This design was run with modified .lib files in place of the original ASAP7 PDK's. Gate delays, capacitances and power were changed (see the excerpt below), so these are not the results of the original ASAP7. The PDK's .lef, .gds and wire RC files are unchanged.

--- src/rtl/cigar_encoder.sv ---
// -----------------------------------------------------------------------------
// cigar_encoder
//
// Run-length encodes the per-cycle alignment op stream from the traceback stage
// into CIGAR entries (op, length, last). Entries wait in a small
// first-word-fall-through FIFO until the host drains them. The traceback stage
// cannot be stalled, so a full FIFO drops the entry and raises a sticky flag.
//
// Optional feature macro: CIGAR_MERGE_MISMATCH_EN
//   defined   : match (00) and mismatch (01) fold into one 'M' op (00).
//   undefined : match and mismatch stay distinct ops.
//
// Ports:
//   clk            clock
//   reset_i        asynchronous, active-low reset
//   start_i        pulse: new alignment; aborts the current one, clears the
//                  run, the FIFO, overflow_o and entry_count_o
//   op_i           alignment op (00 match, 01 mismatch, 10 ins, 11 del)
//   op_valid_i     op_i valid this cycle (used only in RUN)
//   done_i         pulse: traceback finished
//   cigar_op_o     head entry op
//   cigar_len_o    head entry length
//   cigar_last_o   head entry is the final entry of the alignment
//   cigar_valid_o  FIFO not empty
//   cigar_ready_i  host accepts the head entry
//   busy_o         encoder is not idle
//   overflow_o     sticky: an entry was dropped on a full FIFO
//   entry_count_o  entries accepted into the FIFO for this alignment (saturating)
//
// Handshake: the head entry transfers on every rising clk edge where
// cigar_valid_o and cigar_ready_i are both 1. cigar_valid_o never depends on
// cigar_ready_i, and the head fields are stable while cigar_valid_o is held.
// -----------------------------------------------------------------------------
module cigar_encoder #(
    parameter int OP_WIDTH   = 2,
    parameter int LEN_WIDTH  = 12,
    parameter int FIFO_DEPTH = 8,
    parameter int FIFO_AW    = 3
) (
    input  logic                 clk,
    input  logic                 reset_i,
    input  logic                 start_i,
    input  logic [OP_WIDTH-1:0]  op_i,
    input  logic                 op_valid_i,
    input  logic                 done_i,
    output logic [OP_WIDTH-1:0]  cigar_op_o,
    output logic [LEN_WIDTH-1:0] cigar_len_o,
    output logic                 cigar_last_o,
    output logic                 cigar_valid_o,
    input  logic                 cigar_ready_i,
    output logic                 busy_o,
    output logic                 overflow_o,
    output logic [LEN_WIDTH-1:0] entry_count_o
);

    localparam int EW = OP_WIDTH + LEN_WIDTH + 1;
    localparam logic [LEN_WIDTH-1:0] LEN_MAX  = '1;
    localparam logic [LEN_WIDTH-1:0] LEN_ONE  = LEN_WIDTH'(1);
    localparam logic [FIFO_AW:0]     CNT_FULL = (FIFO_AW+1)'(FIFO_DEPTH);
    localparam logic [FIFO_AW:0]     CNT_ONE  = (FIFO_AW+1)'(1);
    localparam logic [FIFO_AW-1:0]   PTR_ONE  = FIFO_AW'(1);

    typedef enum logic [1:0] {
        ST_IDLE  = 2'd0,
        ST_RUN   = 2'd1,
        ST_FLUSH = 2'd2
    } state_t;

    state_t                 state_q, state_d;
    logic [OP_WIDTH-1:0]    run_op_q, run_op_d;
    logic [LEN_WIDTH-1:0]   run_len_q, run_len_d;
    logic                   final_pend_q, final_pend_d;
    logic [EW-1:0]          mem_q [FIFO_DEPTH];
    logic [EW-1:0]          mem_d [FIFO_DEPTH];
    logic [FIFO_AW-1:0]     wr_ptr_q, wr_ptr_d;
    logic [FIFO_AW-1:0]     rd_ptr_q, rd_ptr_d;
    logic [FIFO_AW:0]       count_q, count_d;
    logic                   overflow_q, overflow_d;
    logic [LEN_WIDTH-1:0]   entry_count_q, entry_count_d;

    logic [OP_WIDTH-1:0]    op_eff;
    logic [OP_WIDTH-1:0]    nxt_op;
    logic [LEN_WIDTH-1:0]   nxt_len;
    logic                   op_pushed;
    logic                   push_req;
    logic [EW-1:0]          push_entry;
    logic                   do_push;
    logic                   pop;
    logic                   fifo_clear;

`ifdef CIGAR_MERGE_MISMATCH_EN
    assign op_eff = (op_i == OP_WIDTH'(1)) ? '0 : op_i;
`else
    assign op_eff = op_i;
`endif

    // Effect of one op on the open run; op_pushed marks that the old run closed.
    always_comb begin
        nxt_op    = run_op_q;
        nxt_len   = run_len_q;
        op_pushed = 1'b0;
        if (op_valid_i) begin
            if (run_len_q == '0) begin
                nxt_op  = op_eff;
                nxt_len = LEN_ONE;
            end else if ((op_eff == run_op_q) && (run_len_q != LEN_MAX)) begin
                nxt_len = run_len_q + LEN_ONE;
            end else begin
                op_pushed = 1'b1;
                nxt_op    = op_eff;
                nxt_len   = LEN_ONE;
            end
        end
    end

    always_comb begin
        state_d       = state_q;
        run_op_d      = run_op_q;
        run_len_d     = run_len_q;
        final_pend_d  = final_pend_q;
        overflow_d    = overflow_q;
        entry_count_d = entry_count_q;
        push_req      = 1'b0;
        push_entry    = '0;
        fifo_clear    = 1'b0;

        if (start_i) begin
            state_d       = ST_RUN;
            run_op_d      = '0;
            run_len_d     = '0;
            final_pend_d  = 1'b0;
            overflow_d    = 1'b0;
            entry_count_d = '0;
            fifo_clear    = 1'b1;
        end else begin
            case (state_q)
                ST_RUN: begin
                    if (op_pushed) begin
                        push_req   = 1'b1;
                        push_entry = {run_op_q, run_len_q, 1'b0};
                    end
                    run_op_d  = nxt_op;
                    run_len_d = nxt_len;
                    if (done_i) begin
                        state_d = ST_FLUSH;
                        if (op_pushed) begin
                            // Only one push per cycle: the final entry waits a cycle.
                            final_pend_d = 1'b1;
                        end else begin
                            push_req   = 1'b1;
                            // An empty alignment still emits a (00, 0, last) marker.
                            push_entry = (nxt_len == '0) ? {{OP_WIDTH{1'b0}}, {LEN_WIDTH{1'b0}}, 1'b1}
                                                         : {nxt_op, nxt_len, 1'b1};
                            run_op_d   = '0;
                            run_len_d  = '0;
                        end
                    end
                end
                ST_FLUSH: begin
                    if (final_pend_q) begin
                        push_req   = 1'b1;
                        push_entry = {run_op_q, run_len_q, 1'b1};
                    end
                    run_op_d     = '0;
                    run_len_d    = '0;
                    final_pend_d = 1'b0;
                    state_d      = ST_IDLE;
                end
                default: ;
            endcase
        end

        // FIFO bookkeeping. A push on a full FIFO is accepted only when the
        // head leaves in the same cycle, freeing the slot it is written into.
        mem_d    = mem_q;
        wr_ptr_d = wr_ptr_q;
        rd_ptr_d = rd_ptr_q;
        count_d  = count_q;
        do_push  = 1'b0;
        pop      = (count_q != '0) && cigar_ready_i;
        if (fifo_clear) begin
            wr_ptr_d = '0;
            rd_ptr_d = '0;
            count_d  = '0;
        end else begin
            do_push = push_req && ((count_q != CNT_FULL) || pop);
            if (push_req && !do_push) begin
                overflow_d = 1'b1;
            end
            if (do_push) begin
                mem_d[wr_ptr_q] = push_entry;
                wr_ptr_d        = wr_ptr_q + PTR_ONE;
                if (entry_count_q != LEN_MAX) begin
                    entry_count_d = entry_count_q + LEN_ONE;
                end
            end
            if (pop) begin
                rd_ptr_d = rd_ptr_q + PTR_ONE;
            end
            if (do_push && !pop) begin
                count_d = count_q + CNT_ONE;
            end else if (!do_push && pop) begin
                count_d = count_q - CNT_ONE;
            end
        end
    end

    always_ff @(posedge clk or negedge reset_i) begin
        if (!reset_i) begin
            state_q       <= ST_IDLE;
            run_op_q      <= '0;
            run_len_q     <= '0;
            final_pend_q  <= 1'b0;
            for (int i = 0; i < FIFO_DEPTH; i++) begin
                mem_q[i] <= '0;
            end
            wr_ptr_q      <= '0;
            rd_ptr_q      <= '0;
            count_q       <= '0;
            overflow_q    <= 1'b0;
            entry_count_q <= '0;
        end else begin
            state_q       <= state_d;
            run_op_q      <= run_op_d;
            run_len_q     <= run_len_d;
            final_pend_q  <= final_pend_d;
            mem_q         <= mem_d;
            wr_ptr_q      <= wr_ptr_d;
            rd_ptr_q      <= rd_ptr_d;
            count_q       <= count_d;
            overflow_q    <= overflow_d;
            entry_count_q <= entry_count_d;
        end
    end

    assign {cigar_op_o, cigar_len_o, cigar_last_o} = mem_q[rd_ptr_q];
    assign cigar_valid_o = (count_q != '0);
    assign busy_o        = (state_q != ST_IDLE);
    assign overflow_o    = overflow_q;
    assign entry_count_o = entry_count_q;

endmodule

--- config.mk ---
export PLATFORM = asap7
export DESIGN_NAME = cigar_encoder
export DESIGN_NICKNAME = d
export VERILOG_FILES = /design/src/rtl/cigar_encoder.sv
export SDC_FILE = /design/constraint.sdc
export NUM_CORES = 1
export LEC_CHECK = 0
export BC_NLDM_LIB_FILES = /design/modified/asap7sc7p5t_AO_RVT_FF_nldm_211120.lib /design/modified/asap7sc7p5t_INVBUF_RVT_FF_nldm_220122.lib /design/modified/asap7sc7p5t_OA_RVT_FF_nldm_211120.lib /design/modified/asap7sc7p5t_SIMPLE_RVT_FF_nldm_211120.lib /design/modified/asap7sc7p5t_SEQ_RVT_FF_nldm_220123.lib
export BUFFER_PORTS_ARGS = -buffer_cell BUFx4_ASAP7_75t_R
export CAP_MARGIN = 20
export CORE_ASPECT_RATIO = 1.5
export CORE_MARGIN = 1.5
export CORE_UTILIZATION = 35
export CORNER = BC
export DETAILED_ROUTE_END_ITERATION = 8
export PLACE_DENSITY = 0.59
export REMOVE_ABC_BUFFERS = 1
export SLEW_MARGIN = 20
export SYNTH_ARGS = -nofsm -noshare
export SYNTH_HDL_FRONTEND = slang
export SYNTH_SLANG_ARGS = --single-unit
export TNS_END_PERCENT = 100
--- constraint.sdc ---
# times in ps, capacitances in fF
create_clock -name clk -period 585 [get_ports clk]
set_input_delay 0 -clock clk [delete_from_list [all_inputs] [get_ports clk]]
set_output_delay 0 -clock clk [all_outputs]
set_load 2 [all_outputs]
--- asap7_excerpts/config.mk ---
# Some lines of asap7/config.mk
# A value set with ?= is a default, which the design's own settings replace.
export DONT_USE_CELLS          = *x1p*_ASAP7* *xp*_ASAP7*
export DONT_USE_CELLS          += SDF* ICG*
export IO_PLACER_H             ?= M4
export IO_PLACER_V             ?= M5
export MIN_ROUTING_LAYER       ?= M2
export MIN_CLK_ROUTING_LAYER   ?= M4
export MAX_ROUTING_LAYER       ?= M7
--- asap7_excerpts/tech.lef ---
# Some lines of asap7/lef/asap7_tech_1x_201209.lef
LAYER M1
  TYPE ROUTING ;
  DIRECTION VERTICAL ;
  PITCH 0.036 ;
  WIDTH 0.018 ;
END M1
LAYER M2
  TYPE ROUTING ;
  DIRECTION HORIZONTAL ;
  WIDTH 0.018 ;
  PITCH 0.045 0.036 ;
END M2
LAYER M3
  TYPE ROUTING ;
  DIRECTION VERTICAL ;
  PITCH 0.036 ;
  WIDTH 0.018 ;
END M3
LAYER M4
  TYPE ROUTING ;
  DIRECTION HORIZONTAL ;
  PITCH 0.048 ;
  WIDTH 0.024 ;
END M4
LAYER M5
  TYPE ROUTING ;
  DIRECTION VERTICAL ;
  PITCH 0.048 ;
  WIDTH 0.024 ;
END M5
LAYER M6
  TYPE ROUTING ;
  DIRECTION HORIZONTAL ;
  PITCH 0.064 ;
  WIDTH 0.032 ;
END M6
LAYER M7
  TYPE ROUTING ;
  DIRECTION VERTICAL ;
  PITCH 0.064 ;
  WIDTH 0.032 ;
  TYPE ROUTING ;
  DIRECTION VERTICAL ;
END M7
# Some lines of asap7/lef/asap7sc7p5t_28_R_1x_220121a.lef
SITE asap7sc7p5t
  CLASS CORE ;
  SIZE 0.054 BY 0.270 ;
END asap7sc7p5t
--- asap7_excerpts/setRC.tcl ---
# Some lines of asap7/setRC.tcl
# kohm/um and fF/um, for estimates until the routed wires are extracted.
set_layer_rc -layer M2 -resistance 4.62311E-02 -capacitance 1.84542E-01
set_layer_rc -layer M3 -resistance 3.63251E-02 -capacitance 1.53955E-01
set_layer_rc -layer M4 -resistance 2.03083E-02 -capacitance 1.89434E-01
set_layer_rc -layer M5 -resistance 1.93005E-02 -capacitance 1.71593E-01
set_layer_rc -layer M6 -resistance 1.18619E-02 -capacitance 1.76146E-01
set_layer_rc -layer M7 -resistance 1.25311E-02 -capacitance 1.47030E-01
set_wire_rc -signal -resistance 3.23151E-02 -capacitance 1.73323E-01
set_wire_rc -clock -resistance 5.13971E-02 -capacitance 1.44549E-01
--- asap7_excerpts/modified/cells.lib ---
/* modified .lib (not the original values) */
/* Excerpt of the modified library that the flow read. Cells: for some kinds of gate, the type with
   the most instances after synthesis of the first run. Some cells of the worst setup path after
   layout of the first run are included. Delay tables are given for some arcs of that path, cut to
   the rows and columns near its slews and loads. Where several tables fit an arc's edges, the
   slowest sets its delay; tables that set no delay on this path are left out. Further tables are
   examples, with their first few index points only. All files have the units and conditions of the
   first. Everything else is left out. */
/* /design/modified/asap7sc7p5t_AO_RVT_FF_nldm_211120.lib (modified) */
library (asap7sc7p5t_AO_RVT_FF_nldm_211120) {
  delay_model : table_lookup;
  capacitive_load_unit (1,ff);
  leakage_power_unit : "1pW";
  time_unit : "1ps";
  voltage_unit : "1V";
  input_threshold_pct_fall : 50;
  input_threshold_pct_rise : 50;
  nom_voltage : 0.77;
  output_threshold_pct_fall : 50;
  output_threshold_pct_rise : 50;
  slew_lower_threshold_pct_fall : 10;
  slew_lower_threshold_pct_rise : 10;
  slew_upper_threshold_pct_fall : 90;
  slew_upper_threshold_pct_rise : 90;
  lu_table_template (delay_template_7x7_x1) {
    variable_1 : input_net_transition;
    variable_2 : total_output_net_capacitance;
  }
  cell (AO21x1_ASAP7_75t_R) {
    area : 0.08748;
    leakage_power () {
      value : 48.3889;
    }
    pin (Y) {
      direction : output;
      function : "(A1 * A2) + (B)";
      max_capacitance : 46.08;
      timing () {
        related_pin : "A1";
        timing_sense : positive_unate;
        timing_type : combinational;
        cell_rise (delay_template_7x7_x1) {
          index_1 ("5, 10, 20");
          index_2 ("0.72, 1.44, 2.88");
          values ( \
            "20.4271, 24.1955, 30.9452", \
            "21.8816, 25.6561, 32.3969", \
            "24.2898, 28.1333, 34.9458" \
          );
        }
      }
    }
    pin (A1) {
      direction : input;
      capacitance : 0.446406;
    }
    pin (A2) {
      direction : input;
      capacitance : 0.456605;
    }
    pin (B) {
      direction : input;
      capacitance : 0.456813;
    }
  }
}
/* /design/modified/asap7sc7p5t_INVBUF_RVT_FF_nldm_220122.lib (modified) */
library (asap7sc7p5t_INVBUF_RVT_FF_nldm_211120) {
  lu_table_template (delay_template_7x7_x1) {
    variable_1 : input_net_transition;
    variable_2 : total_output_net_capacitance;
  }
  cell (BUFx2_ASAP7_75t_R) {
    area : 0.0729;
    leakage_power () {
      value : 70.4527;
    }
    pin (Y) {
      direction : output;
      function : "A";
      max_capacitance : 92.16;
    }
    pin (A) {
      direction : input;
      capacitance : 0.403929;
    }
  }
  cell (BUFx3_ASAP7_75t_R) {
    area : 0.08748;
    pin (Y) {
      direction : output;
      function : "A";
      max_capacitance : 92.16;
      timing () {
        related_pin : "A";
        timing_sense : positive_unate;
        timing_type : combinational;
        cell_fall (delay_template_7x7_x1) {
          index_1 ("10, 20, 40, 80");
          index_2 ("5.76, 11.52, 23.04");
          values ( \
            "21.3703, 27.0338, 37.7599", \
            "25.0113, 30.6899, 41.4074", \
            "30.7137, 36.5041, 47.2725", \
            "38.6981, 44.6243, 55.4755" \
          );
        }
      }
    }
    pin (A) {
      direction : input;
      capacitance : 0.485459;
    }
  }
  cell (INVx1_ASAP7_75t_R) {
    area : 0.04374;
    leakage_power () {
      value : 23.8098;
    }
    pin (Y) {
      direction : output;
      function : "!A";
      max_capacitance : 46.08;
      timing () {
        related_pin : "A";
        timing_sense : negative_unate;
        timing_type : combinational;
        cell_rise (delay_template_7x7_x1) {
          index_1 ("5, 10");
          index_2 ("0.72, 1.44");
          values ( \
            "8.54578, 11.7952", \
            "10.9777, 14.5622" \
          );
        }
      }
    }
    pin (A) {
      direction : input;
      capacitance : 0.670042;
    }
  }
}
/* /design/modified/asap7sc7p5t_OA_RVT_FF_nldm_211120.lib (modified) */
library (asap7sc7p5t_OA_RVT_FF_nldm_211120) {
  lu_table_template (delay_template_7x7_x1) {
    variable_1 : input_net_transition;
    variable_2 : total_output_net_capacitance;
  }
  power_lut_template (power_template_7x7_x1) {
    variable_1 : input_transition_time;
    variable_2 : total_output_net_capacitance;
  }
  cell (OA21x2_ASAP7_75t_R) {
    area : 0.10206;
    leakage_power () {
      value : 68.6679;
    }
    pin (Y) {
      direction : output;
      function : "(A1 * B) + (A2 * B)";
      max_capacitance : 92.16;
      timing () {
        related_pin : "A1";
        timing_sense : positive_unate;
        timing_type : combinational;
        cell_fall (delay_template_7x7_x1) {
          index_1 ("20, 40, 80");
          index_2 ("2.88, 5.76, 11.52, 23.04");
          values ( \
            "35.9094, 42.3723, 53.7252, 75.2524", \
            "41.5287, 48.1955, 59.8134, 81.4014", \
            "50.0879, 56.9543, 68.7674, 90.5307" \
          );
        }
      }
      internal_power () {
        related_pin : "B";
        when : "(!A1 * A2)";
        rise_power (power_template_7x7_x1) {
          index_1 ("5, 10, 20");
          index_2 ("1.44, 2.88, 5.76");
          values ( \
            "0.165825, 0.173499, 0.182051", \
            "0.161319, 0.168484, 0.17749", \
            "0.157687, 0.162814, 0.165972" \
          );
        }
      }
    }
    pin (A1) {
      direction : input;
      capacitance : 0.599806;
    }
    pin (A2) {
      direction : input;
      capacitance : 0.629035;
    }
    pin (B) {
      direction : input;
      capacitance : 0.617231;
    }
  }
  cell (OA22x2_ASAP7_75t_R) {
    area : 0.1458;
    pin (Y) {
      direction : output;
      function : "(A1 * B1) + (A1 * B2) + (A2 * B1) + (A2 * B2)";
      max_capacitance : 92.16;
      timing () {
        related_pin : "B1";
        timing_sense : positive_unate;
        timing_type : combinational;
        when : "(A1 * A2 * !B2)";
        cell_fall (delay_template_7x7_x1) {
          index_1 ("10, 20");
          index_2 ("1.44, 2.88, 5.76");
          values ( \
            "31.6352, 35.611, 42.1811", \
            "35.3555, 39.2974, 45.7751" \
          );
        }
      }
    }
    pin (A1) {
      direction : input;
      capacitance : 0.59249;
    }
    pin (A2) {
      direction : input;
      capacitance : 0.630103;
    }
    pin (B1) {
      direction : input;
      capacitance : 0.546307;
    }
    pin (B2) {
      direction : input;
      capacitance : 0.59966;
    }
  }
}
/* /design/modified/asap7sc7p5t_SIMPLE_RVT_FF_nldm_211120.lib (modified) */
library (asap7sc7p5t_SIMPLE_RVT_FF_nldm_250407) {
  lu_table_template (delay_template_7x7) {
    variable_1 : input_net_transition;
    variable_2 : total_output_net_capacitance;
  }
  power_lut_template (power_template_7x7) {
    variable_1 : input_transition_time;
    variable_2 : total_output_net_capacitance;
  }
  cell (AND2x2_ASAP7_75t_R) {
    area : 0.08748;
    cell_leakage_power : 77.6811;
    leakage_power () {
      value : 77.6811;
    }
    pin (Y) {
      direction : output;
      function : "(A * B)";
      max_capacitance : 92.16;
      timing () {
        related_pin : "A";
        timing_sense : positive_unate;
        timing_type : combinational;
        cell_rise (delay_template_7x7) {
          index_1 ("5, 10, 20");
          index_2 ("1.44, 2.88");
          values ( \
            "15.5394, 18.2002", \
            "16.5766, 19.2349", \
            "18.4277, 21.1" \
          );
        }
      }
    }
    pin (A) {
      direction : input;
      capacitance : 0.508974;
    }
    pin (B) {
      direction : input;
      capacitance : 0.51931;
    }
  }
  cell (FAx1_ASAP7_75t_R) {
    area : 0.20412;
    cell_leakage_power : 146.884;
    leakage_power () {
      value : 146.884;
    }
    pin (CON) {
      direction : output;
      function : "(!A * !B) + (!A * !CI) + (!B * !CI)";
      max_capacitance : 46.08;
      timing () {
        related_pin : "A";
        timing_sense : negative_unate;
        timing_type : combinational;
        cell_rise (delay_template_7x7) {
          index_1 ("5, 10");
          index_2 ("0.72, 1.44, 2.88");
          values ( \
            "25.0021, 31.7303, 45.0388", \
            "27.4127, 34.1635, 47.5116" \
          );
        }
      }
    }
    pin (SN) {
      direction : output;
      function : "(A * B * !CI) + (A * !B * CI) + (!A * B * CI) + (!A * !B * !CI)";
      max_capacitance : 46.08;
    }
    pin (A) {
      direction : input;
      capacitance : 2.12501;
    }
    pin (B) {
      direction : input;
      capacitance : 2.33166;
    }
    pin (CI) {
      direction : input;
      capacitance : 1.71734;
    }
  }
  cell (NAND2x1_ASAP7_75t_R) {
    area : 0.08748;
    cell_leakage_power : 59.1485;
    leakage_power () {
      value : 59.1485;
    }
    pin (Y) {
      direction : output;
      function : "(!A) + (!B)";
      max_capacitance : 46.08;
      timing () {
        related_pin : "A";
        timing_sense : negative_unate;
        timing_type : combinational;
        cell_rise (delay_template_7x7) {
          index_1 ("5, 10, 20");
          index_2 ("0.72, 1.44");
          values ( \
            "10.7794, 13.5625", \
            "13.0576, 15.8574", \
            "17.0891, 20.4204" \
          );
        }
      }
      internal_power () {
        related_pin : "B";
        rise_power (power_template_7x7) {
          index_1 ("5, 10");
          index_2 ("0.72, 1.44");
          values ( \
            "0.207194, 0.22653", \
            "0.188973, 0.205749" \
          );
        }
      }
    }
    pin (A) {
      direction : input;
      capacitance : 0.744496;
    }
    pin (B) {
      direction : input;
      capacitance : 0.745579;
    }
  }
  cell (NOR2x1_ASAP7_75t_R) {
    area : 0.08748;
    cell_leakage_power : 30.2761;
    leakage_power () {
      value : 30.2761;
    }
    pin (Y) {
      direction : output;
      function : "(!A * !B)";
      max_capacitance : 46.08;
      timing () {
        related_pin : "A";
        timing_sense : negative_unate;
        timing_type : combinational;
        cell_rise (delay_template_7x7) {
          index_1 ("5, 10");
          index_2 ("0.72, 1.44, 2.88");
          values ( \
            "9.33562, 11.9348, 17.0185", \
            "11.0125, 13.6947, 18.8038" \
          );
        }
      }
    }
    pin (A) {
      direction : input;
      capacitance : 0.969602;
    }
    pin (B) {
      direction : input;
      capacitance : 0.982729;
    }
  }
  cell (OR2x2_ASAP7_75t_R) {
    area : 0.08748;
    cell_leakage_power : 71.5553;
    leakage_power () {
      value : 71.5553;
    }
    pin (Y) {
      direction : output;
      function : "(A) + (B)";
      max_capacitance : 92.16;
      timing () {
        related_pin : "B";
        timing_sense : positive_unate;
        timing_type : combinational;
        cell_fall (delay_template_7x7) {
          index_1 ("20, 40");
          index_2 ("1.44, 2.88");
          values ( \
            "33.6067, 37.5561", \
            "41.0764, 45.1698" \
          );
        }
      }
    }
    pin (A) {
      direction : input;
      capacitance : 0.488001;
    }
    pin (B) {
      direction : input;
      capacitance : 0.486236;
    }
  }
  cell (OR4x1_ASAP7_75t_R) {
    area : 0.10206;
    pin (Y) {
      direction : output;
      function : "(A) + (B) + (C) + (D)";
      max_capacitance : 46.08;
      timing () {
        related_pin : "D";
        timing_sense : positive_unate;
        timing_type : combinational;
        cell_fall (delay_template_7x7) {
          index_1 ("10, 20, 40");
          index_2 ("0.72, 1.44");
          values ( \
            "42.5613, 47.2198", \
            "45.0013, 49.6726", \
            "48.8514, 53.6218" \
          );
        }
      }
    }
    pin (A) {
      direction : input;
      capacitance : 0.558391;
    }
    pin (B) {
      direction : input;
      capacitance : 0.521598;
    }
    pin (C) {
      direction : input;
      capacitance : 0.520484;
    }
    pin (D) {
      direction : input;
      capacitance : 0.535877;
    }
  }
  cell (TIEHIx1_ASAP7_75t_R) {
    area : 0.04374;
    cell_leakage_power : 0.769713;
    leakage_power () {
      value : 0.769713;
    }
    pin (H) {
      direction : output;
      function : "1";
    }
  }
  cell (XNOR2x2_ASAP7_75t_R) {
    area : 0.16038;
    cell_leakage_power : 95.7063;
    leakage_power () {
      value : 95.7063;
    }
    pin (Y) {
      direction : output;
      function : "(A * B) + (!A * !B)";
      max_capacitance : 92.16;
      timing () {
        related_pin : "A";
        timing_sense : non_unate;
        timing_type : combinational;
        cell_rise (delay_template_7x7) {
          index_1 ("5, 10");
          index_2 ("1.44, 2.88");
          values ( \
            "27.9927, 31.0536", \
            "29.5524, 32.6207" \
          );
        }
      }
    }
    pin (A) {
      direction : input;
      capacitance : 1.04977;
    }
    pin (B) {
      direction : input;
      capacitance : 0.98391;
    }
  }
}
/* /design/modified/asap7sc7p5t_SEQ_RVT_FF_nldm_220123.lib (modified) */
library (asap7sc7p5t_SEQ_RVT_FF_nldm_220123) {
  lu_table_template (delay_template_7x7) {
    variable_1 : input_net_transition;
    variable_2 : total_output_net_capacitance;
  }
  power_lut_template (passive_power_template_7x1) {
    variable_1 : input_transition_time;
  }
  cell (DFFASRHQNx1_ASAP7_75t_R) {
    area : 0.37908;
    leakage_power () {
      value : 135.376;
    }
    pin (QN) {
      direction : output;
      function : "IQN";
      max_capacitance : 46.08;
      timing () {
        related_pin : "CLK";
        timing_sense : non_unate;
        timing_type : rising_edge;
        cell_fall (delay_template_7x7) {
          index_1 ("10, 20");
          index_2 ("0.72, 1.44");
          values ( \
            "60.1263, 66.3251", \
            "64.5537, 70.7428" \
          );
        }
      }
    }
    pin (CLK) {
      direction : input;
      capacitance : 0.488057;
      internal_power () {
        when : "(!D * !RESETN * !SETN * !QN)";
        rise_power (passive_power_template_7x1) {
          index_1 ("5, 10, 20");
          values ( \
            "0.244185, 0.240652, 0.23723" \
          );
        }
      }
    }
    pin (D) {
      direction : input;
      capacitance : 0.604726;
    }
    pin (RESETN) {
      direction : input;
      capacitance : 0.778822;
    }
    pin (SETN) {
      direction : input;
      capacitance : 1.12953;
    }
    ff (IQN,IQNN) {
      clear : "!SETN";
      clocked_on : "CLK";
      next_state : "!D";
      preset : "!RESETN";
    }
  }
}
(results with the modified .lib)
# Cells and area after synthesis of the first run, for the excerpt's cell types
# cell_type n total_area_um2
set synth_cell_usage {}
lappend synth_cell_usage {DFFASRHQNx1 160 60.653}
lappend synth_cell_usage {NAND2x1 151 13.209}
lappend synth_cell_usage {OA21x2 113 11.533}
lappend synth_cell_usage {INVx1 96 4.199}
lappend synth_cell_usage {BUFx2 64 4.666}
lappend synth_cell_usage {AO21x1 63 5.511}
lappend synth_cell_usage {OR2x2 47 4.112}
lappend synth_cell_usage {AND2x2 37 3.237}
lappend synth_cell_usage {NOR2x1 27 2.362}
lappend synth_cell_usage {BUFx3 13 1.137}
lappend synth_cell_usage {XNOR2x2 9 1.443}
lappend synth_cell_usage {OR4x1 9 0.919}
lappend synth_cell_usage {OA22x2 8 1.166}
lappend synth_cell_usage {FAx1 1 0.204}
lappend synth_cell_usage {TIEHIx1 1 0.044}
lappend synth_cell_usage {{types not in the excerpt (21)} 225 25.253}
lappend synth_cell_usage {total 1024 139.647}

# Worst setup path after layout of the first run, arc by arc
# With extracted wires. A load is pins plus wire; the timer also models wire resistance, so a delay can differ from the table's value at that load.
dict set report layout_path_start {
  path_kind {register -> register}
  launch_clk_at_ps 63.6
}
# cell_type arc edge_in_out wire_delay_in_ps input_transition_ps load_fF arc_delay_ps
set layout_path_arcs {}
lappend layout_path_arcs {DFFASRHQNx1 {CLK -> QN} {rise -> fall} 0.0 13.1 0.58 60.3}
lappend layout_path_arcs {BUFx3 {A -> Y} {fall -> fall} 0.0 20.8 7.83 26.5}
lappend layout_path_arcs {OR4x1 {D -> Y} {fall -> fall} 2.0 21.6 0.79 45.7}
lappend layout_path_arcs {OR4x1 {D -> Y} {fall -> fall} 0.1 16.7 1.31 48.0}
lappend layout_path_arcs {OA21x2 {A1 -> Y} {fall -> fall} 0.1 22.7 12.11 54.0}
lappend layout_path_arcs {OA21x2 {A1 -> Y} {fall -> fall} 3.6 58.7 11.44 62.5}
lappend layout_path_arcs {OR5x1 {D -> Y} {fall -> fall} 2.5 56.0 6.53 91.9}
lappend layout_path_arcs {BUFx3 {A -> Y} {fall -> fall} 1.2 68.9 13.04 41.7}
lappend layout_path_arcs {OR2x2 {B -> Y} {fall -> fall} 0.3 33.9 0.64 36.6}
lappend layout_path_arcs {OA22x2 {B1 -> Y} {fall -> fall} 0.0 10.9 0.64 29.8}
dict set report layout_path_end {
  t_arrival_ps 570.2
  required_time_ps 638.2
  setup_slack_ps 67.9
}

(results with the modified .lib)
==> results.py, run 1 <==
metrics = {
    "cells_and_area": {
        "layout-drive-gt1-share_pct": 31.85,
        "areaGrowthSynthToFinish_pct": 14.35,
        "final_area_um2": 159.7,
        "nets": 1208,
        "fin_util_pct": 40.43,
        "fin_cells": 1392,
        "insertedDiodeCount": 0,
    },
    "floorplan": {
        "initial_utilization_pct": 35.36,
        "io_pins": 38,
        "die_w_um": 19.31,
        "die_h_um": 27.46,
        "rows": 90,
        "die_area_um2": 530.3,
        "core_um2": 395.0,
    },
    "detailed_routing": {
        "drt_first_iter_violations": 231,
        "route.m3.wl_um": 1748,
        "drc": 0,
        "finalWirelength_um": 3136,
        "wl_m4_um": 175,
        "num_vias": 9812,
        "drtPass1Iterations": 3,
        "ant_nets": 0,
        "wirelength_m2_um": 1151,
        "vias_per_cell": 7.049,
        "wl_per_cell_um": 2.253,
    },
    "setup_path": {
        "crit_required_ps": 638,
        "critPathTopFamily": "simple AND/OR/NAND/NOR gates",
        "cp.buffers_inverters": 2,
        "worstPathMaxFanout": 17,
        "start_kind": "flop",
        "crit_type": "reg -> reg",
        "path_cells": "BUFx3 -> OR4x1 -> OR4x1 -> OA21x2 -> OA21x2 -> OR5x1 -> BUFx3 -> OR2x2 -> OA22x2",
        "cp.arrival_ps": 570,
        "crit_slowest_cell": "OR5x1",
        "end_kind": "flop",
        "slowest_delay_ps": 92,
    },
    "global_routing": {
        "grt_overflow": 0,
        "grt_pass1_wl_um": 4863,
        "grt_pass1_vias": 8954,
        "m2_usage_pct": 15.19,
        "grt_max_degree": 77,
        "grt_usage_pct": 7.230,
        "busiest_layer": "M3",
        "grt_use_m3_pct": 16.38,
        "m4_usage_pct": 1.540,
    },
    "synthesis": {
        "yosysSeqAreaShare_pct": 43.43,
        "yosys_warnings": 1,
        "netlist_instances": 1024,
        "postSynthAreaPerCell_um2": 0.1364,
        "yosysTopAreaCell": "DFFASRHQNx1",
        "synth_top_area_share_pct": 43.43,
        "syn_area_um2": 139.6,
        "ys_types": 36,
        "synth_ff_type": "DFFASRHQNx1",
        "synth_seq_cells": 160,
        "async_flop_share_pct": 100.0,
        "yosysMostFrequentCell": "DFFASRHQNx1",
        "synth_area_leaders": "DFFASRHQNx1 (43%), NAND2x1 (9.5%), OA21x2 (8.3%)",
        "synth_common_cells": "DFFASRHQNx1 (160), NAND2x1 (151), OA21x2 (113), INVx1 (96), BUFx2 (64)",
    },
    "sta": {
        "whs_ps": 5.183,
        "finalHoldViolCount": 0,
        "relSlewSlack_pct": 28.65,
        "finalMaxSlewViolations": 0,
        "setup_tns_ps": 0,
        "post-route-min-period_ps": 517.1,
        "worst-slew-pin-transition_ps": 228.3,
        "rsz0062_at_grt": "false",
        "timing.fmax_mhz": 1934,
        "finClkSkew_ps": 6.052,
        "post-route-period-util_pct": 88.39,
        "finalSetupViolCount": 0,
    },
    "power": {
        "seqPwrFrac_pct": 30.7,
        "peakVddDrop_mv": 2.395,
        "powerDensity_mw_per_mm2": 7253,
        "switching_share_pct": 39.38,
        "clkPwrFrac_pct": 30.3,
        "p_sw_uw": 456.0,
        "combPwrFrac_pct": 39.1,
        "p_int_uw": 702.1,
        "leakage_uw": 0.06040,
    },
    "place": {
        "numPortBuffers": 37,
        "place_area_um2": 150.9,
        "gp_congestion": 0.5281,
        "place.detailed.hpwl_um": 1980,
        "place.detailed.instances": 1338,
    },
    "clocking": {
        "ctsHoldBuffers": 22,
        "clkSlewWorstSetupHoldPaths_ps": 13,
        "clock_latency_ps": 65,
        "cts_setup_buffers": 0,
        "cts_made_buffers": 17,
        "cts_tree": "built",
        "h-tree-depth": 4,
        "cts_buffer_depth": 2,
        "clockRootBuffer": "BUFx8",
        "cts_sinks": 160,
    },
    "status": {
        "status": "complete, no violations",
    },
    "worst_hold_path": {
        "hp-class": "in -> reg",
    },
    "flow_run": {
        "maxCapViolCount": 0,
    },
}
[routing by layer]
layer,part of all wire [%],vias up
M1,-,3640
M2,37,5742
M3,56,381
M4,5.6,49
M5,1.9,0
M6,0,0
M7,0,-
[power groups by stage]
stage	clock, uW	sequential, uW	combinational [uW]
2_1_floorplan	0	378	355
3_3_place_gp	0	361	450
3_5_place_dp	0	360	451
4_1_cts	355	355	455
5_1_grt	370	360	480
6_report	351	355	452
[kinds of logic (layout without fill, tap and decap cells)]
group | Yosys count | after routing | synth area share [%]
fa+ha+maj | 1 | 1 | 0.1462
buf+inv | 184 | 213 | 8.123
other cells | 1 | 160 | 0.03132
simple gates | 364 | 364 | 23.36
flops | 160 | 160 | 43.43
xor+xnor | 12 | 12 | 1.378
compound gates | 302 | 302 | 23.53
[layout make-up]
type / count / area (um2)
tie cells: 160 / 6.998
repair buffers: 83 / 7.815
flip-flops and latches: 160 / 60.65
clock inverters: 14 / 1.487
inverters: 98 / 4.330
clock buffers: 18 / 5.540
well taps: 180 / 5.249
multi-input cells: 679 / 67.61
fillers: 1951 / 235.3
[worst reg2reg max path: cells and delay by family, from the launching register on]
| family | cells | stage delay [ps] |
|---|---|---|
| buffers and inverters | 2 | 69 |
| and+or+nand+nor | 4 | 227 |
| DFF | 1 | 60 |
| AOI/OAI and AO/OA | 3 | 150 |
[cells in the final DEF, fill, tap and decap left out, types with 3 or more instances in the layout]
cell type / instances
AO22x1: 7
AO21x1: 63
BUFx2: 21
OA22x2: 8
INVx1: 95
INVx4: 7
OR5x1: 9
AO32x1: 11
XOR2x2: 3
OAI22x1: 8
OAI21x1: 27
OR2x2: 47
TIEHIx1: 160
INVx2: 3
AND3x1: 28
AO221x1: 3
AOI211x1: 3
DFFASRHQNx1: 160
AND4x1: 12
OR3x1: 40
BUFx4: 37
AND2x2: 37
BUFx6f: 4
OA21x2: 113
OA211x2: 49
INVx5: 4
OR4x1: 9
BUFx3: 20
AOI21x1: 6
BUFx16f: 16
NOR2x1: 27
XNOR2x2: 9
NAND2x1: 151
[flip-flops by register name (all words and copies together), names as in the netlist]
name	count
count_q	4
entry_count_o	12
final_pend_q	1
mem_q	120
overflow_o	1
rd_ptr_q	3
run_len_q	12
run_op_q	2
state_q	2
wr_ptr_q	3
[stage by stage]
step           setup WS [ps]  total power [uW]
6_report               67.93              1158
5_1_grt                59.19              1210
3_3_place_gp           80.68             810.6
4_1_cts                71.50              1166
2_1_floorplan         -33.90             733.0
3_5_place_dp           75.82             811.4
[final timing paths]
| kind | slack (ps) | to | from | cells past startpoint |
|---|---|---|---|---|
| setup / recovery | 68 | mem_q[73]$_DFFE_PN0P_ | run_len_q[7]$_DFFE_PN0P_ | 9 |
| hold / removal | 5 | entry_count_o[5]$_DFF_PN0_ | start_i | 4 |
| setup reg to reg | 68 | mem_q[73]$_DFFE_PN0P_ | run_len_q[7]$_DFFE_PN0P_ | 9 |
| hold reg to reg | 64 | final_pend_q$_DFFE_PN0P_ | final_pend_q$_DFFE_PN0P_ | 1 |
| max in group asynchronous | 498 | entry_count_o[8]$_DFF_PN0_ | reset_i | 7 |
| min in group asynchronous | 8 | mem_q[27]$_DFFE_PN0P_ | reset_i | 6 |
Power figures use the tool's default switching activity.
==> inputs of run 2 (changes only) <==
==> constraint.sdc (replaced) <==
# times in ps, capacitances in fF
create_clock -name clk -period 570 [get_ports clk]
set_input_delay 0 -clock clk [delete_from_list [all_inputs] [get_ports clk]]
set_output_delay 0 -clock clk [all_outputs]
set_load 2 [all_outputs]
(results with the modified .lib)
==> run 2 against run 1 <==
Net effect:
- core utilization down 0.21 points
- design area fell by 0.51%
- clock power is 3% lower
- hold slack improved by 0.097 ps
- worst setup slack worse by 11 ps
- sequential share of layout area increased by 0.20 points
- wire length is 1.2% lower
==> results.py, run 2 (synthesis gave the netlist of run 1 again) <==
metrics = {
    "flow_run": {
        "maxCapViolCount": 0,
    },
    "worst_hold_path": {
        "worstHoldStart": "start_i",
        "hp-class": "in -> reg",
        "min_to": "entry_count_o[5]$_DFF_PN0_",
        "min_path_cells": 4,
    },
    "global_routing": {
        "grt_pass1_vias": 8989,
        "grt_max_degree": 88,
        "grt_overflow": 0,
        "grt_usage_pct": 7.154,
        "grt_pass1_wl_um": 4836,
    },
    "power": {
        "leakage_uw": 0.05985,
        "peakVddDrop_mv": 2.757,
        "powerDensity_mw_per_mm2": 7363,
    },
    "status": {
        "status": "complete, no violations",
    },
    "detailed_routing": {
        "drt_first_iter_violations": 247,
        "drtPass1Iterations": 5,
        "finalWirelength_um": 3098,
        "vias_per_cell": 6.996,
        "drc": 0,
        "wl_per_cell_um": 2.232,
        "num_vias": 9711,
        "ant_nets": 0,
    },
    "clocking": {
        "h-tree-depth": 4,
        "cts_setup_buffers": 0,
        "cts_buffer_depth": 2,
        "cts_made_buffers": 17,
        "cts_sinks": 160,
        "clock_latency_ps": 64,
        "ctsHoldBuffers": 20,
        "cts_tree": "built",
        "clkSlewWorstSetupHoldPaths_ps": 12,
        "clockRootBuffer": "BUFx8",
    },
    "sta": {
        "post-route-period-util_pct": 90.08,
        "finClkSkew_ps": 4.565,
        "finalMaxSlewViolations": 0,
        "timing.fmax_mhz": 1947,
        "finalSetupViolCount": 0,
        "whs_ps": 5.281,
        "finalHoldViolCount": 0,
        "rsz0062_at_grt": "false",
        "post-route-min-period_ps": 513.5,
        "worst-slew-pin-transition_ps": 221.6,
        "final.setup.worst_slack_ps": 56.52,
        "relSlewSlack_pct": 30.75,
    },
    "floorplan": {
        "io_pins": 38,
        "die_w_um": 19.31,
        "die_area_um2": 530.3,
        "initial_utilization_pct": 35.36,
        "core_um2": 395.0,
        "rows": 90,
        "die_h_um": 27.46,
    },
    "cells_and_area": {
        "fillCellCount": 1967,
        "areaGrowthSynthToFinish_pct": 13.76,
        "layout-drive-gt1-share_pct": 31.62,
        "largest_register_ffs": 120,
        "insertedDiodeCount": 0,
        "regMostFlops": "mem_q",
        "nets": 1205,
        "final_cell_mix": "DFFASRHQNx1 (160), TIEHIx1 (160), NAND2x1 (151), OA21x2 (113), INVx1 (95)",
    },
    "setup_path": {
        "regToRegSetupSlack_ps": 57,
        "start_kind": "flop",
        "rr_startpoint": "run_len_q[6]$_DFFE_PN0P_",
        "crit_type": "reg -> reg",
        "end_kind": "flop",
        "worstPathMaxFanout": 17,
        "reg2reg_depth": 9,
        "rr_endpoint": "mem_q[73]$_DFFE_PN0P_",
        "crit_required_ps": 622,
        "cp.arrival_ps": 566,
    },
    "place": {
        "gp_congestion": 0.5282,
        "numPortBuffers": 37,
        "dp_slack_ps": 63.82,
        "place.detailed.hpwl_um": 1986,
    },
}
==> run 2: critical path, cell delays in order, from the launching register on <==
cell	delay [ps]
DFFASRHQNx1	59
BUFx3	27
OR4x1	45
OR4x1	49
OA21x2	54
OA21x2	61
OR5x1	91
BUFx3	41
OR2x2	37
OA22x2	30
==> run 2: cell type report <==
type                       count  area [um2]  area share, %
clock inverter                10      0.7873         0.4956
timing repair buffer          80       7.465          4.699
clock buffer                  21       5.774          3.634
multi-input combinational    679       67.61          42.56
inverter                      98       4.330          2.726
tie                          160       6.998          4.405
tap                          180       5.249          3.304
sequential                   160       60.65          38.18
==> run 2: routing by layer <==
metal / GRT usage (%) / vias to the layer above / routed length [um] / part of all wire (%)
M7: 0 / - / 0 / 0
M2: 15.24 / 5684 / 1131 / 37
M4: 1.422 / 47 / 170 / 5.5
M5: 1.574 / 0 / 53 / 1.7
M1: - / 3633 / - / -
M3: 16.19 / 347 / 1742 / 56
M6: 0 / 0 / 0 / 0
==> run 2: worst max-delay path by stage <==
stage,from,endpoint
2_1_floorplan,rd_ptr_q[1]$_DFFE_PN0P_,cigar_last_o
3_3_place_gp,run_len_q[6]$_DFFE_PN0P_,mem_q[73]$_DFFE_PN0P_
3_5_place_dp,run_len_q[6]$_DFFE_PN0P_,mem_q[73]$_DFFE_PN0P_
4_1_cts,run_len_q[6]$_DFFE_PN0P_,mem_q[73]$_DFFE_PN0P_
5_1_grt,run_len_q[6]$_DFFE_PN0P_,mem_q[73]$_DFFE_PN0P_
6_report,run_len_q[6]$_DFFE_PN0P_,mem_q[73]$_DFFE_PN0P_
==> run 2: report_power, final <==
part           switching (uW)  internal, uW
Clock                     172           169
Sequential               49.9           315
Combinational             228           236
Total                     450           719
==> run 2: per-stage QoR <==
stage / instance area [um2] / utilization, % / total power, uW / setup TNS, ps / std cells
detailed placement: 150.7 / 38.17 / 833.7 / 0 / 1337
floorplan: 139.6 / - / 752.3 / -1036 / 1097
global route: 158.9 / 40.22 / 1223 / 0 / 1388
CTS: 158.9 / 40.22 / 1179 / 0 / 1388
finish: 158.9 / 40.22 / 1170 / 0 / 1388
global placement: 150.7 / 38.17 / 831.6 / 0 / 1337
==> inputs of run 3 (changes only) <==
--- a/config.mk
+++ b/config.mk
@@ -5,6 +5,7 @@
 export SDC_FILE = /design/constraint.sdc
 export NUM_CORES = 1
 export LEC_CHECK = 0
+export ABC_AREA = 1
 export BC_NLDM_LIB_FILES = /design/modified/asap7sc7p5t_AO_RVT_FF_nldm_211120.lib /design/modified/asap7sc7p5t_INVBUF_RVT_FF_nldm_220122.lib /design/modified/asap7sc7p5t_OA_RVT_FF_nldm_211120.lib /design/modified/asap7sc7p5t_SIMPLE_RVT_FF_nldm_211120.lib /design/modified/asap7sc7p5t_SEQ_RVT_FF_nldm_220123.lib
 export BUFFER_PORTS_ARGS = -buffer_cell BUFx4_ASAP7_75t_R
 export CAP_MARGIN = 20
(results with the modified .lib)
==> run 3 against run 2 <==
Net effect:
- the run now ends with hold timing unresolved
- sequential power decreased by 4%
- worst setup slack improved by 46 ps
- non-clock buffer count decreased by 18
- register-to-register slack improved by 46 ps
- fmax increased by 9.9%
- clock-buffer cell count decreased by 1
- cell count decreased by 1.5%
==> results.py, run 3 <==
metrics = {
    "place": {
        "place.detailed.instances": 1320,
        "numPortBuffers": 37,
        "gp_congestion": 0.5412,
        "place.detailed.hpwl_um": 1944,
    },
    "cells_and_area": {
        "nets": 1181,
        "largest_register_ffs": 120,
        "regMostFlops": "mem_q",
        "layout-drive-gt1-share_pct": 23.21,
        "regArea_um2": 60.65,
        "multi_input_area_um2": 73.21,
        "insertedDiodeCount": 0,
        "final_cell_mix": "DFFASRHQNx1 (160), TIEHIx1 (160), AO21x1 (146), NAND2x1 (131), OAI21x1 (68)",
        "fillCellCount": 2018,
        "fin_cells": 1367,
        "areaGrowthSynthToFinish_pct": 12.01,
    },
    "setup_path": {
        "crit_type": "reg -> reg",
        "regToRegSetupSlack_ps": 103,
        "crit_required_ps": 608,
        "cp.arrival_ps": 505,
        "rr_startpoint": "run_len_q[5]$_DFFE_PN0P_",
        "end_kind": "flop",
        "worstPathMaxFanout": 25,
        "start_kind": "flop",
        "reg2reg_depth": 11,
        "rr_endpoint": "mem_q[3]$_DFFE_PN0P_",
    },
    "global_routing": {
        "grt_max_degree": 124,
        "grt_overflow": 0,
        "grt_pass1_wl_um": 4697,
        "grt_pass1_vias": 8716,
        "grt_usage_pct": 6.664,
    },
    "worst_hold_path": {
        "hp-class": "in -> async",
    },
    "floorplan": {
        "rows": 91,
        "core_um2": 407.3,
        "die_w_um": 19.63,
        "die_h_um": 27.94,
        "initial_utilization_pct": 35.63,
        "die_area_um2": 548.3,
        "io_pins": 38,
    },
    "detailed_routing": {
        "ant_nets": 0,
        "drt_first_iter_violations": 134,
        "finalWirelength_um": 2936,
        "vias_per_cell": 6.753,
        "drtPass1Iterations": 3,
        "num_vias": 9231,
        "wl_per_cell_um": 2.148,
        "drc": 0,
    },
    "synthesis": {
        "yosys.area_share.simple_pct": 28.82,
        "synth_xor_area_share_pct": 1.346,
        "ys_types": 41,
        "synth_ff_type": "DFFASRHQNx1",
        "yosysTopAreaCell": "DFFASRHQNx1",
        "netlist_instances": 1002,
        "synth_top_area_share_pct": 41.79,
        "synth_seq_cells": 160,
        "yosysSeqAreaShare_pct": 41.79,
        "synth_comb_area_leader": "simple AND/OR/NAND/NOR gates",
        "yosysMostFrequentCell": "DFFASRHQNx1",
        "syn_area_um2": 145.1,
        "postSynthAreaPerCell_um2": 0.1448,
        "synthAdderAreaFrac_pct": 0.1406,
        "async_flop_share_pct": 100.0,
        "yosys_warnings": 1,
        "synth_compound_area_share_pct": 20.13,
        "synth_common_cells": "DFFASRHQNx1 (160), AO21x1 (146), NAND2x1 (131), OAI21x1 (68), INVx1 (67)",
        "synth_area_leaders": "DFFASRHQNx1 (42%), AO21x1 (8.8%), NAND2x1 (7.9%)",
    },
    "flow_run": {
        "maxCapViolCount": 0,
    },
    "clocking": {
        "clockRootBuffer": "BUFx8",
        "cts_sinks": 160,
        "h-tree-depth": 4,
        "cts_setup_buffers": 0,
        "cts_tree": "built",
        "clkSlewWorstSetupHoldPaths_ps": 12,
        "cts_made_buffers": 17,
        "clock_latency_ps": 63,
        "cts_buffer_depth": 2,
    },
    "sta": {
        "finalMaxSlewViolations": 0,
        "relSlewSlack_pct": 46.96,
        "setup_tns_ps": 0,
        "whs_ps": -5.130,
        "timing.fmax_mhz": 2140,
        "finalHoldViolCount": 9,
        "rsz0062_at_grt": "false",
        "finalSetupViolCount": 0,
        "finClkSkew_ps": 5.049,
        "post-route-min-period_ps": 467.3,
        "post-route-period-util_pct": 81.98,
        "worst-slew-pin-transition_ps": 169.7,
    },
    "power": {
        "peakVddDrop_mv": 1.975,
        "leakage_uw": 0.06773,
        "powerDensity_mw_per_mm2": 6631,
    },
    "status": {
        "violations": "hold timing",
        "status": "finished, violations left",
    },
}
-- run 3: through the flow --
stage          utilization (%)  total power (uW)  hold WS (ps)  area (um2)  worst slack, ps
3_5_place_dp             37.89             737.8         6.678       154.3            108.4
2_1_floorplan                -             647.4        -26.71       144.2            7.343
4_1_cts                  39.81              1091        0.5632       162.2            100.5
3_3_place_gp             37.89             735.8         6.023       154.3            112.0
6_report                 39.91              1078        -5.130       162.6            102.7
5_1_grt                  39.91              1126        0.4953       162.6            81.89
-- run 3: power by group --
| part | internal, uW | total, uW | switching [uW] |
|---|---|---|---|
| clock | 169 | 348 | 180 |
| sequential | 309 | 352 | 43.1 |
| combinational | 172 | 378 | 206 |
-- run 3: worst max path at each step --
stage               cells past startpoint                startpoint  slack, ps                      end
finish                                 11  run_len_q[5]$_DFFE_PN0P_        103     mem_q[3]$_DFFE_PN0P_
CTS                                    12  run_len_q[5]$_DFFE_PN0P_        100    mem_q[13]$_DFFE_PN0P_
detailed placement                     13  run_len_q[5]$_DFFE_PN0P_        108   count_q[2]$_DFFE_PN0P_
global route                           11  run_len_q[5]$_DFFE_PN0P_         82     mem_q[3]$_DFFE_PN0P_
global placement                       12  run_len_q[5]$_DFFE_PN0P_        112    mem_q[14]$_DFFE_PN0P_
floorplan                               5   rd_ptr_q[0]$_DFFE_PN0P_          7  rd_ptr_q[2]$_DFFE_PN0P_
-- run 3: area by class of cell --
type,count,area share (%)
clock buffers,20,3.480
clock inverters,12,0.7534
inverters,73,2.090
multi-input cells,698,45.04
flip-flops and latches,160,37.31
well taps,182,3.265
tie cells,160,4.305
repair buffers,62,3.758
-- run 3: cell families (layout without fill, tap and decap cells) --
| logic type | count (synthesis) | in the layout |
|---|---|---|
| adders and majority gates | 1 | 1 |
| and+or+nand+nor | 395 | 395 |
| AOI/OAI and AO/OA | 290 | 290 |
| xor gates and xnor gates | 12 | 12 |
| other | 1 | 160 |
| buffers and inverters | 143 | 167 |
| DFF | 160 | 160 |
-- run 3: per-layer routing --
layer | global-route usage [%] | routed length [um] | vias to the layer above
M7 | 0 | 0 | -
M5 | 1.478 | 43 | 0
M1 | - | - | 3472
M6 | 0 | 0 | 0
M4 | 1.378 | 166 | 29
M3 | 14.99 | 1628 | 332
M2 | 14.25 | 1098 | 5398
-- run 3: repair_timing --
item                      4_1_cts  5_1_grt
hold buffers                   13        1
hold endpoints to repair       58       28
gates resized for setup         0        0
-- run 3: critical path: stages, from the launching register on --
cell and delay (ps):
DFFASRHQNx1 78, INVx2 32, AND3x1 23, AND3x1 19, NAND2x1 9, NAND2x1 16
NAND3x1 22, AOI21x1 52, AND3x1 52, NAND2x2 62, NAND2x1 30, OA21x2 31
